### src/rtl/prefix_adder_pipe.sv
// Pipelined Kogge-Stone adder/subtractor with valid/ready handshake.
// Registers are placed every LEVELS_PER_STAGE prefix levels (stages S0..SK).
`timescale 1ns/1ps
module prefix_adder_pipe #(
  parameter int unsigned WIDTH            = 32,
  parameter int unsigned LEVELS_PER_STAGE = 2
) (
  input  logic             clk,
  input  logic             rst_n,
  input  logic             in_valid,
  output logic             in_ready,
  input  logic [WIDTH-1:0] in_a,
  input  logic [WIDTH-1:0] in_b,
  input  logic             in_cin,
  input  logic             in_sub,
  output logic             out_valid,
  input  logic             out_ready,
  output logic [WIDTH-1:0] out_sum,
  output logic             out_cout,
  output logic             out_ovf
);

  localparam int unsigned L = $clog2(WIDTH);
  localparam int unsigned K = (L + LEVELS_PER_STAGE - 1) / LEVELS_PER_STAGE;

  // Applies prefix levels [lo, hi) to (g, p); returns G when want_p=0, else P.
  function automatic logic [WIDTH-1:0] prefix_span(
    input logic [WIDTH-1:0] g_in,
    input logic [WIDTH-1:0] p_in,
    input int unsigned      lo,
    input int unsigned      hi,
    input logic             want_p
  );
    logic [WIDTH-1:0] g, p, g_n, p_n;
    int unsigned      span;
    g = g_in;
    p = p_in;
    for (int unsigned d = lo; d < hi; d++) begin
      span = 1 << d;
      g_n  = g;
      p_n  = p;
      for (int unsigned i = span; i < WIDTH; i++) begin
        g_n[i] = g[i] | (p[i] & g[i-span]);
        p_n[i] = p[i] & p[i-span];
      end
      g = g_n;
      p = p_n;
    end
    return want_p ? p : g;
  endfunction

  function automatic int unsigned lvl_lo(input int unsigned s);
    return (s - 1) * LEVELS_PER_STAGE;
  endfunction

  function automatic int unsigned lvl_hi(input int unsigned s);
    return (s * LEVELS_PER_STAGE < L) ? s * LEVELS_PER_STAGE : L;
  endfunction

  logic [WIDTH-1:0] w_bp, w_p, w_g;
  logic             w_c;
  logic [K:0]       w_en;

  logic [K:0]                  r_v, r_cin, r_am, r_bm;
  logic [K:0][WIDTH-1:0]       r_G, r_po;
  logic [K-1:0][WIDTH-1:0]     r_P;

  assign w_bp = in_sub ? ~in_b : in_b;
  assign w_c  = in_sub | in_cin;
  assign w_p  = in_a ^ w_bp;
  assign w_g  = in_a & w_bp;

  // A stage can load when some stage at or after it is empty, or the sink drains.
  always_comb begin
    logic all_full;
    all_full = 1'b1;
    w_en     = '0;
    for (int unsigned i = 0; i <= K; i++) begin
      all_full = 1'b1;
      for (int unsigned j = i; j <= K; j++) begin
        all_full = all_full & r_v[j];
      end
      w_en[i] = out_ready | ~all_full;
    end
  end

  always_ff @(posedge clk or negedge rst_n) begin
    if (!rst_n) begin
      r_v   <= '0;
      r_cin <= '0;
      r_am  <= '0;
      r_bm  <= '0;
      r_G   <= '0;
      r_po  <= '0;
      r_P   <= '0;
    end else begin
      if (w_en[0]) r_v[0] <= in_valid;
      if (w_en[0] && in_valid) begin
        r_G[0]   <= {w_g[WIDTH-1:1], w_g[0] | (w_p[0] & w_c)};
        r_P[0]   <= w_p;
        r_po[0]  <= w_p;
        r_cin[0] <= w_c;
        r_am[0]  <= in_a[WIDTH-1];
        r_bm[0]  <= w_bp[WIDTH-1];
      end
      for (int unsigned s = 1; s <= K; s++) begin
        if (w_en[s]) r_v[s] <= r_v[s-1];
        if (w_en[s] && r_v[s-1]) begin
          r_G[s]   <= prefix_span(r_G[s-1], r_P[s-1], lvl_lo(s), lvl_hi(s), 1'b0);
          r_po[s]  <= r_po[s-1];
          r_cin[s] <= r_cin[s-1];
          r_am[s]  <= r_am[s-1];
          r_bm[s]  <= r_bm[s-1];
        end
      end
      // Group-propagate is dead after the last level, so SK carries no P.
      for (int unsigned s = 1; s < K; s++) begin
        if (w_en[s] && r_v[s-1]) begin
          r_P[s] <= prefix_span(r_G[s-1], r_P[s-1], lvl_lo(s), lvl_hi(s), 1'b1);
        end
      end
    end
  end

  assign in_ready  = w_en[0];
  assign out_valid = r_v[K];
  assign out_sum   = r_po[K] ^ {r_G[K][WIDTH-2:0], r_cin[K]};
  assign out_cout  = r_G[K][WIDTH-1];
  assign out_ovf   = (r_am[K] == r_bm[K]) && (out_sum[WIDTH-1] != r_am[K]);

endmodule

### config.mk
export PLATFORM = ihp-sg13g2
export DESIGN_NAME = prefix_adder_pipe
export DESIGN_NICKNAME = d
export VERILOG_FILES = /design/src/rtl/prefix_adder_pipe.sv
export SDC_FILE = /design/constraint.sdc
export NUM_CORES = 1
export LEC_CHECK = 0
export ABC_AREA = 1
export BUFFER_PORTS_ARGS = -buffer_cell sg13g2_buf_2
export CELL_PAD_IN_SITES_DETAIL_PLACEMENT = 0
export CELL_PAD_IN_SITES_GLOBAL_PLACEMENT = 1
export CORE_MARGIN = 20
export CORE_UTILIZATION = 49
export DETAILED_ROUTE_END_ITERATION = 6
export MAX_ROUTING_LAYER = Metal4
export PLACE_DENSITY_LB_ADDON = 0.25
export SYNTH_ARGS = -nofsm -noshare
export SYNTH_HDL_FRONTEND = slang
export SYNTH_SLANG_ARGS = --single-unit
### constraint.sdc
create_clock -name clk -period 1.35 [get_ports clk]
set_clock_uncertainty 0.15 [all_clocks]
set_input_delay 0.135 -clock clk [delete_from_list [all_inputs] [get_ports clk]]
set_output_delay 0.135 -clock clk [all_outputs]
set_load 0.01 [all_outputs]
# After elaboration in Yosys (flattened, before gate mapping)

Index checks and enable logic that the tools add are counted.

Register bits after elaboration: 336
Bits in latches: 0
Bits in writable memories: 0
ROM bits: 0
Input port bits: 70
Output and inout port bits: 36
Memories: 0

$add $sub $neg: 0
Multipliers: 0
Div/mod/pow operators: 0
$lt $le $gt $ge: 0
Equality and inequality tests: 2
Shift operators: 0
Mux-type cells: 1
Bitwise logic cells: 392
Reductions and logical operators: 5

Operator list:

| kind               | number |
|---|---|
| bitwise AND 1 bit  | 249 |
| bitwise OR 1 bit   | 135 |
| bitwise XOR 32 bit | 2 |
| bitwise AND 32 bit | 1 |
| 2-to-1 mux 32 bit  | 1 |
| inverter 32 bit    | 1 |
| logical AND 1 bit  | 5 |
| inverter 1 bit     | 4 |
| == test 1 bit      | 1 |
| != test 1 bit      | 1 |

# Depth between registers and ports, before layout

Gate-level depths: netlist of the first run.

Depth in word-level cells: 6
Depth in mapped cells: 11

# Worst setup path before layout of the first run

OpenSTA, ideal clock, no wires.

Kind: reg-to-reg
Start point: reg r_v[3]
End point: reg r_po[12] in the netlist's numbering
Library setup time: 0.116 ns
Arrival time: 0.917 ns
Path slack: 0.168 ns
Stages on the path, launching flop included: 10
Period minus slack after synthesis: 1.182 ns
Cells stage by stage: dfrbpq_1 inv_4 nor2_2 nand4_1 nand2_2 buf_8 buf_16 buf_16 nand2_2 nand2_2

Word-level cells in the longest chain between the ends: 4

RTL lines:

| element                          | line | RTL |
|---|---|---|
| start: declaration               | 64   | `logic [K:0] r_v, r_cin, r_am, r_bm;` |
| start signal: indexed assignment | 107  | `if (w_en[s]) r_v[s] <= r_v[s-1];` |
| bitwise AND 1 bit                | 81   | `all_full = all_full & r_v[j];` |
| inverter 1 bit                   | 83   | `w_en[i] = out_ready \| ~all_full;` |
| bitwise OR 1 bit                 | 83   |  |
| via in_ready                     | 11   | `output logic in_ready,` |
| logical AND 1 bit                | 98   | `if (w_en[0] && in_valid) begin` |
| end signal: indexed assignment   | 110  | `r_po[s] <= r_po[s-1];` |
| end: declaration                 | 65   | `logic [K:0][WIDTH-1:0] r_G, r_po;` |

The timed path passes the listed nets, and every way through them passes these cells.
A chain may end at the register's enable or synchronous reset.

# Worst setup path in the final report of the first run

Start point: reg r_v[3]
End point: out in_ready

Word-level cells in the longest chain between the ends: 3

RTL lines:

| element           | line |
|---|---|
| bitwise AND 1 bit | 81 |
| inverter 1 bit    | 83 |
| bitwise OR 1 bit  | 83 |
| end: declaration  | 11 |

Every way passes these cells.

==> flow_summary.json, run 1 <==
{
  "slew_headroom_pct": 90.2,
  "ir_drop_mv": 20.3,
  "coreArea_sq_um": 53800,
  "io_buffers": 105,
  "fin_crit_sh_pct": 99.6,
  "n_tap_cell": 0,
  "critical_path_arrival_ns": 1.06,
  "first_iter_violations": 380,
  "tns_ns": 0,
  "synth_top_flop_cell": "dfrbpq_1",
  "min_period_ns": 1.34,
  "maxCapViolations": 0,
  "netlist_top_cells_count": "nand2_1, dfrbpq_1, o21ai_1",
  "ys_seq_area_share_pct": 57.9,
  "postRouteWirelength_mm": 49.8,
  "yosysWarnings": 1,
  "synth_cell_types": 26,
  "synthTopCellsByArea": "dfrbpq_1, nand2_1, o21ai_1",
  "hold_violations": 0,
  "io_pins": 106,
  "cts_buffer_depth": 3,
  "endpoint_kind": "output port",
  "clkSlewWorstSetupHoldPaths_ns": 0.02,
  "use_metal3_pct": 14.9,
  "grt_pass1_vias": 11846,
  "fin_nets": 1991,
  "p_per_area_nw_per_um2": 965,
  "fmax_ghz": 0.744,
  "yosysTopAreaCell": "dfrbpq_1",
  "cts_made_buffers": 49,
  "antenna_left": 0,
  "grt_usage_pct": 11.9,
  "cts-root-buf": "buf_8",
  "cts_tree": "built",
  "ys_seq_elements": 316,
  "start_util_pct": 49.7,
  "p_leak_nw": 1570,
  "tightest_slew_ns": 0.245,
  "final_area_sq_um": 32400,
  "dr.pass1.iters": 4,
  "drive_gt1_share_pct": 15.6,
  "placed_area_sq_um": 28700,
  "crit_required_ns": 1.07,
  "fp.dieH_microns": 274,
  "dp_hpwl_mm": 39.0,
  "status": "finished, final reports clean",
  "grt_max_degree": 9,
  "antenna-diode-count": 0,
  "hold_class": "input port to flop",
  "busiest_layer": "Metal2",
  "drc": 0,
  "start_kind": "flop",
  "slew_violations": 0,
  "cts.sink_count": 316,
  "n_fill_cell": 2775,
  "gp_congestion": 0.631,
  "grt_pass1_wl_mm": 77.3,
  "metal4_usage_pct": 0.160,
  "syn_inst": 1536,
  "grt-ovfl-total": 0,
  "whs_ns": 0.0260,
  "dieArea_sq_um": 74900,
  "synth.avg_cell_area_sq_um": 17.4,
  "die_w_microns": 274,
  "viasPerCell": 5.66,
  "critical_path_class": "flop to output port",
  "use_metal2_pct": 19.9,
  "area_delta_synth_final_pct": 21.0,
  "synth_nets": 1606,
  "antenna_found_initial": 0,
  "htreeDepth": 3,
  "synth_top_area_share_pct": 57.9,
  "rsz0062_at_grt": "true",
  "vias": 10873,
  "wire_per_inst_microns": 26.0,
  "setup_viol": 0,
  "rows": 61,
  "drv_fanout": 0,
  "insertion_delay_ns": 0.31,
  "synth_most_common_cell": "nand2_1",
  "syn-cell-area_sq_um": 26800,
  "path_max_fanout": 2
}
per-stage QoR:
step / cells / power [mW] / setup WS [ns] / utilization, %
2_1_floorplan: 1536 / 21.2 / 0.168 / -
3_3_place_gp: 1760 / 23.6 / 0.0132 / 53.2
3_5_place_dp: 1767 / 23.8 / -0.208 / 53.3
4_1_cts: 1916 / 31.4 / 0.000483 / 60.0
5_1_grt: 1920 / 32.6 / -0.0584 / 60.2
6_report: 1920 / 31.2 / 0.00557 / 60.2
per-layer routing:
layer   routed length [microns]  part of all wire (%)  vias to the layer above
Metal5                        0                     0                        -
Metal3                    23500                    47                      122
Metal2                    25400                    51                     4792
Metal4                      868                   1.7                        0
Metal1                        -                     -                     5959
cells by family after synthesis:
logic type	share of synthesized area, %
XOR/XNOR	5.21
flip-flops	57.9
buffers and inverters	6.70
AO/OA/AOI/OAI	10.9
multiplexers	2.98
AND/OR/NAND/NOR	16.3
registers in the layout, indices dropped and copies added (netlist names):
name and count:
r_cin 4, r_P 46, r_bm 4, out_cout 1, r_am 4, r_po 126
r_G 127, r_v 4
area by class of cell:
type	instances	area, sq um	share of cell area [%]
Clock buffer	49	2030	6.26
Clock inverter	1	10.9	0.0336
Inverter	127	704	2.17
Multi-Input combinational cell	1024	9480	29.3
Sequential cell	316	15500	47.8
Timing Repair Buffer	403	4670	14.4
cells in the final DEF (no fill, tap or decap), types with 3 or more instances in the layout:
cell type,n
nor3_1,11
buf_2,159
mux2_1,44
dlygate4sd3_1,96
nand2b_1,16
dfrbpq_1,315
a21oi_1,78
nor2_1,6
nor2b_1,33
buf_4,13
buf_16,40
xor2_1,32
inv_1,124
buf_1,105
nor2_2,4
inv_4,3
nand2_1,444
o21ai_1,242
or2_1,7
xnor2_1,64
buf_8,39
nand2_2,39
critical path, stage by stage, from the launching register on:
cell and delay [ns]:
dfrbpq_1 0.18, buf_2 0.10, inv_4 0.03, nor2_2 0.07, nand4_1 0.17, buf_1 0.12
buf_2 0.09
power breakdown:
group          internal, mW  switching [mW]
Sequential             16.7            1.40
Clock                  4.79            2.56
Combinational          2.80            2.96
final timing paths:
kind                             to      from  cells after the start  slack [ns]
setup / recovery           in_ready    r_v[3]                      6       0.006
hold reg to reg            r_po[80]  r_po[80]                      2        0.13
min in group asynchronous  r_G[119]     rst_n                      2        0.11
setup reg to reg            r_po[9]    r_v[3]                      9        0.03
hold / removal             r_po[26]  in_b[26]                      5        0.03
max in group asynchronous  r_po[45]     rst_n                      3        0.57
timing repair:
action                     in CTS  in global routing
setup buffers                   5                  3
hold endpoints to repair       69                  1
setup endpoints to repair      34                 83
gates resized for setup         5                 13
pin swaps                       2                  1
hold buffers                   94                  2
Note: power is estimated with default switching activity, not from simulation.
==> run 2: changes to the inputs <==
- MAX_ROUTING_LAYER: Metal4 -> not set
==> run 2 against run 1 <==
Hold slack worse by 0.0034 ns. Cell count unchanged. Non-clock buffer count did not move. Routed wire length decreased by 0.15%. Clock power about the same. Critical path depth unchanged. Largest power group unchanged. First-iteration DRC count is 7.9% higher. Critical endpoint unchanged. Fmax is 0.42% higher. Highest routed layer is now Metal5. Core utilization unchanged.
==> flow_summary.json, run 2 (synthesis gave the netlist of run 1 again) <==
{
  "status": "finished, final reports clean",
  "antenna-diode-count": 0,
  "final_cell_mix": "nand2_1, dfrbpq_1, o21ai_1, buf_2, inv_1",
  "cts.sink_count": 316,
  "largest_register_ffs": 127,
  "start_util_pct": 49.7,
  "regMostFlops": "r_G",
  "insertion_delay_ns": 0.31,
  "grt_usage_pct": 8.62,
  "finalWorstSetupSlack_ns": 0.0111,
  "path_max_fanout": 2,
  "final_area_sq_um": 32400,
  "tightest_slew_ns": 0.244,
  "dieArea_sq_um": 74900,
  "p_per_area_nw_per_um2": 965,
  "path_common_cell": "buf_2",
  "final_common_cell": "nand2_1",
  "antenna_found_initial": 0,
  "cts_made_buffers": 49,
  "hold_class": "input port to flop",
  "fin_crit_sh_pct": 99.2,
  "stdcell_count": 1920,
  "dr.pass1.iters": 4,
  "grt_pass1_wl_mm": 77.2,
  "endpoint_kind": "output port",
  "total_power_mw": 31.2,
  "die_w_microns": 274,
  "io_pins": 106,
  "grt_max_degree": 9,
  "cts_buffer_depth": 3,
  "grt_pass1_vias": 11745,
  "critPathSlowestCell": "dfrbpq_1",
  "coreArea_sq_um": 53800,
  "p_leak_nw": 1570,
  "ir_drop_mv": 20.3,
  "drive_gt1_share_pct": 15.6,
  "pre_cts_slack_ns": -0.208,
  "hold_violations": 0,
  "fin_nets": 1991,
  "critical_path_class": "flop to output port",
  "start_kind": "flop",
  "setup_viol": 0,
  "viasPerCell": 5.66,
  "min_period_ns": 1.34,
  "fmax_ghz": 0.747,
  "gp_congestion": 0.510,
  "rows": 61,
  "slowest_delay_ns": 0.19,
  "critical_path_arrival_ns": 1.05,
  "crit_required_ns": 1.07,
  "path_cells": "buf_2 > inv_4 > nor2_2 > nand4_1 > buf_1 > buf_2",
  "wire_per_inst_microns": 25.9,
  "area_delta_synth_final_pct": 21.0,
  "maxCapViolations": 0,
  "htreeDepth": 3,
  "n_tap_cell": 0,
  "grt-ovfl-total": 0,
  "rsz0062_at_grt": "true",
  "reg_top3": "r_G (127), r_po (126), r_P (46)",
  "dpl.cell_count": 1767,
  "clkSlewWorstSetupHoldPaths_ns": 0.02,
  "n_fill_cell": 2775,
  "placed_area_sq_um": 28700,
  "io_buffers": 105,
  "drv_fanout": 0,
  "postRouteWirelength_mm": 49.8,
  "dp_hpwl_mm": 39.0,
  "drc": 0,
  "slew_headroom_pct": 90.3,
  "first_iter_violations": 410,
  "slew_violations": 0,
  "cts_tree": "built",
  "vias": 10872,
  "cts-root-buf": "buf_8",
  "antenna_left": 0,
  "fp.dieH_microns": 274,
  "whs_ns": 0.0226
}
## run 2: critical path, delay by kind of cell, from the launching register on
kind	cells	cell delay (ns)
buffers and inverters	4	0.33
DFF	1	0.19
and+or+nand+nor	2	0.23
## run 2: metrics by stage
stage / setup TNS [ns] / utilization, %
global route: -0.117 / 60.2
floorplan: 0 / -
global placement: 0 / 53.2
CTS: 0 / 60.0
finish: 0 / 60.2
detailed placement: -2.43 / 53.3
## run 2: per-layer routing
metal | vias to the layer above | routed length [microns] | GRT usage (%)
Metal1 | 5962 | - | -
Metal5 | - | 32 | 0
Metal3 | 116 | 23500 | 14.9
Metal2 | 4790 | 25400 | 19.9
Metal4 | 4 | 750 | 0.160
## run 2: layout make-up
type | count | area (sq um) | share of cell area (%)
flip-flops and latches | 316 | 15500 | 47.8
multi-input cells | 1024 | 9480 | 29.3
inverters | 127 | 704 | 2.17
repair buffers | 403 | 4670 | 14.4
clock buffers | 49 | 2030 | 6.26
clock inverters | 1 | 10.9 | 0.0336
## run 2: worst paths after layout
path,startpoint,end,slack [ns],depth (start not counted)
max in group asynchronous,rst_n,r_po[45],0.56,3
worst min-delay path,in_b[26],r_po[26],0.02,5
worst max-delay path,r_v[3],in_ready,0.01,6
worst max register to register,r_v[3],r_po[9],0.03,9
min in group asynchronous,rst_n,r_G[119],0.11,2
worst min register to register,r_po[80],r_po[80],0.13,2
## run 2: where the power goes
| part | internal, mW | switching, mW | total (mW) |
|---|---|---|---|
| logic | 2.80 | 2.95 | 5.75 |
| registers | 16.7 | 1.41 | 18.1 |
| clock network | 4.79 | 2.57 | 7.36 |
## run 2: timing repair
| item | in CTS | in global routing |
|---|---|---|
| setup endpoints to repair | 34 | 82 |
| hold endpoints to repair | 69 | 1 |
| setup buffers | 5 | 3 |
| hold buffers | 94 | 2 |
| gates cloned | 0 | 0 |
| resized for setup | 5 | 13 |
| pin swaps | 2 | 1 |
==> run 3: changes to the inputs <==
- CORE_UTILIZATION: 49 -> 44
- clock period: 1.35 -> 1.1 ns (I/O delays scaled with it)
==> run 3 against run 2 <==
The run now ends with negative setup slack unresolved. Clock power up 23%. Setup slack worse by 0.17 ns. Count of clock-buffer cells in the layout unchanged. Die area up 9.7%. Largest power group unchanged.
==> flow_summary.json, run 3 (synthesis gave the netlist of run 1 again) <==
{
  "cts_buffer_depth": 3,
  "setup_viol": 263,
  "first_iter_violations": 404,
  "n_fill_cell": 2838,
  "start_kind": "flop",
  "drc": 0,
  "start_util_pct": 44.9,
  "wl_metal3_mm": 24.4,
  "cts.sink_count": 316,
  "slew_violations": 0,
  "min_period_ns": 1.26,
  "dp_hpwl_mm": 40.2,
  "insertion_delay_ns": 0.31,
  "multiInputGateArea_sq_um": 10300,
  "wire_per_inst_microns": 27.3,
  "reg_top3": "r_G (127), r_po (126), r_P (46)",
  "area.sequential_sq_um": 15500,
  "dieArea_sq_um": 82100,
  "violations": "negative setup slack",
  "htreeDepth": 3,
  "rsz0062_at_grt": "true",
  "final_common_cell": "dfrbpq_1",
  "fin_crit_sh_pct": 114,
  "cts_made_buffers": 49,
  "placed_area_sq_um": 29600,
  "path_max_fanout": 7,
  "holdPathEnd": "r_v[0]",
  "io_pins": 106,
  "crit_required_ns": 1.11,
  "io_buffers": 105,
  "cts_tree": "built",
  "dr_wl_metal4_microns": 636,
  "endpoint_kind": "flop",
  "pre_cts_slack_ns": -0.173,
  "fmax_ghz": 0.796,
  "grt-ovfl-total": 0,
  "grt_usage_pct": 8.67,
  "fin_util_pct": 62.5,
  "r2r_cells": 9,
  "grt_max_degree": 9,
  "hold_violations": 0,
  "drv_fanout": 0,
  "critical_path_class": "flop to flop",
  "clkSlewWorstSetupHoldPaths_ns": 0.03,
  "viasPerCell": 5.65,
  "antenna_found_initial": 0,
  "hold_class": "input port to flop",
  "ff2ff_setup_slack_ns": -0.16,
  "fin_nets": 2047,
  "vias": 11169,
  "dpl.cell_count": 1781,
  "grt_pass1_vias": 12213,
  "finalWorstSetupSlack_ns": -0.157,
  "largest_register_ffs": 127,
  "postRouteWirelength_mm": 53.9,
  "tightest_slew_ns": 0.242,
  "tns_ns": -19.21,
  "die_w_microns": 287,
  "p_leak_nw": 1770,
  "p_per_area_nw_per_um2": 1110,
  "hold_start": "out_ready",
  "antenna-diode-count": 0,
  "critical_path_arrival_ns": 1.27,
  "stdcell_count": 1976,
  "final_area_sq_um": 37200,
  "status": "complete, but fails checks",
  "fp.dieH_microns": 287,
  "wl_metal2_mm": 28.9,
  "coreArea_sq_um": 59600,
  "reg2reg_from": "r_v[3]",
  "final_cell_mix": "dfrbpq_1, nand2_1, o21ai_1, nand2_2, buf_2",
  "regMostFlops": "r_G",
  "cts-root-buf": "buf_8",
  "ir_drop_mv": 20.5,
  "area_delta_synth_final_pct": 39.1,
  "antenna_left": 0,
  "n_tap_cell": 0,
  "r2r-end": "r_G[40]",
  "grt_pass1_wl_mm": 83.4,
  "slew_headroom_pct": 90.4,
  "drive_gt1_share_pct": 30.4,
  "hold_path_depth": 6,
  "rows": 64,
  "dr.pass1.iters": 4,
  "gp_congestion": 0.504,
  "maxCapViolations": 0
}
## run 3: changes by cell type in the layout (fill, tap and decap cells not counted), sizes merged
cell and change:
buf +55, dlygate4sd3 +1
## run 3: cell type report
class,instances,share of cell area (%)
clock buffer,49,5.45
clock inverter,1,0.0293
timing repair buffer,459,23.2
sequential,316,41.6
inverter,127,2.06
multi-input combinational,1024,27.6
## run 3: stage by stage
stage          hold WS [ns]  power [mW]
6_report             0.0555        41.5
5_1_grt              0.0449        43.2
4_1_cts              0.0126        41.5
3_5_place_dp          0.133        29.7
3_3_place_gp          0.129        29.6
2_1_floorplan        0.0409        26.0
## run 3: layer usage
metal | global-route usage (%) | part of all wire (%)
Metal2 | 21.0 | 54
Metal5 | 0 | 0
Metal4 | 0 | 1.2
Metal3 | 14.3 | 45
## run 3: worst max-delay path by stage
stage,cells past startpoint,start,to,slack [ns]
3_3_place_gp,9,out_ready,r_G[0],-0.16
6_report,9,r_v[3],r_G[40],-0.16
4_1_cts,6,r_v[3],in_ready,-0.18
5_1_grt,6,r_v[3],in_ready,-0.23
3_5_place_dp,9,out_ready,r_po[30],-0.17
2_1_floorplan,9,r_v[3],r_po[12],-0.05
## run 3: timing repair
action	CTS	global route
resized for setup	381	53
hold endpoints to repair	69	0
hold buffers	97	0
pin swaps	105	21
endpoints found under the setup margin	261	325
setup buffers	44	9
## run 3: power by group
group | internal (mW) | switching [mW] | total [mW]
logic | 5.72 | 4.33 | 10.1
registers | 20.5 | 1.83 | 22.4
clock network | 5.88 | 3.19 | 9.07
## run 3: critical path: stages, from the launching register on
cell and delay (ns):
dfrbpq_2 0.19, nand3_1 0.04, buf_4 0.10, nor2_2 0.03
nor2_2 0.14, buf_8 0.15, buf_2 0.10, buf_8 0.08
nand2_1 0.06, o21ai_1 0.06
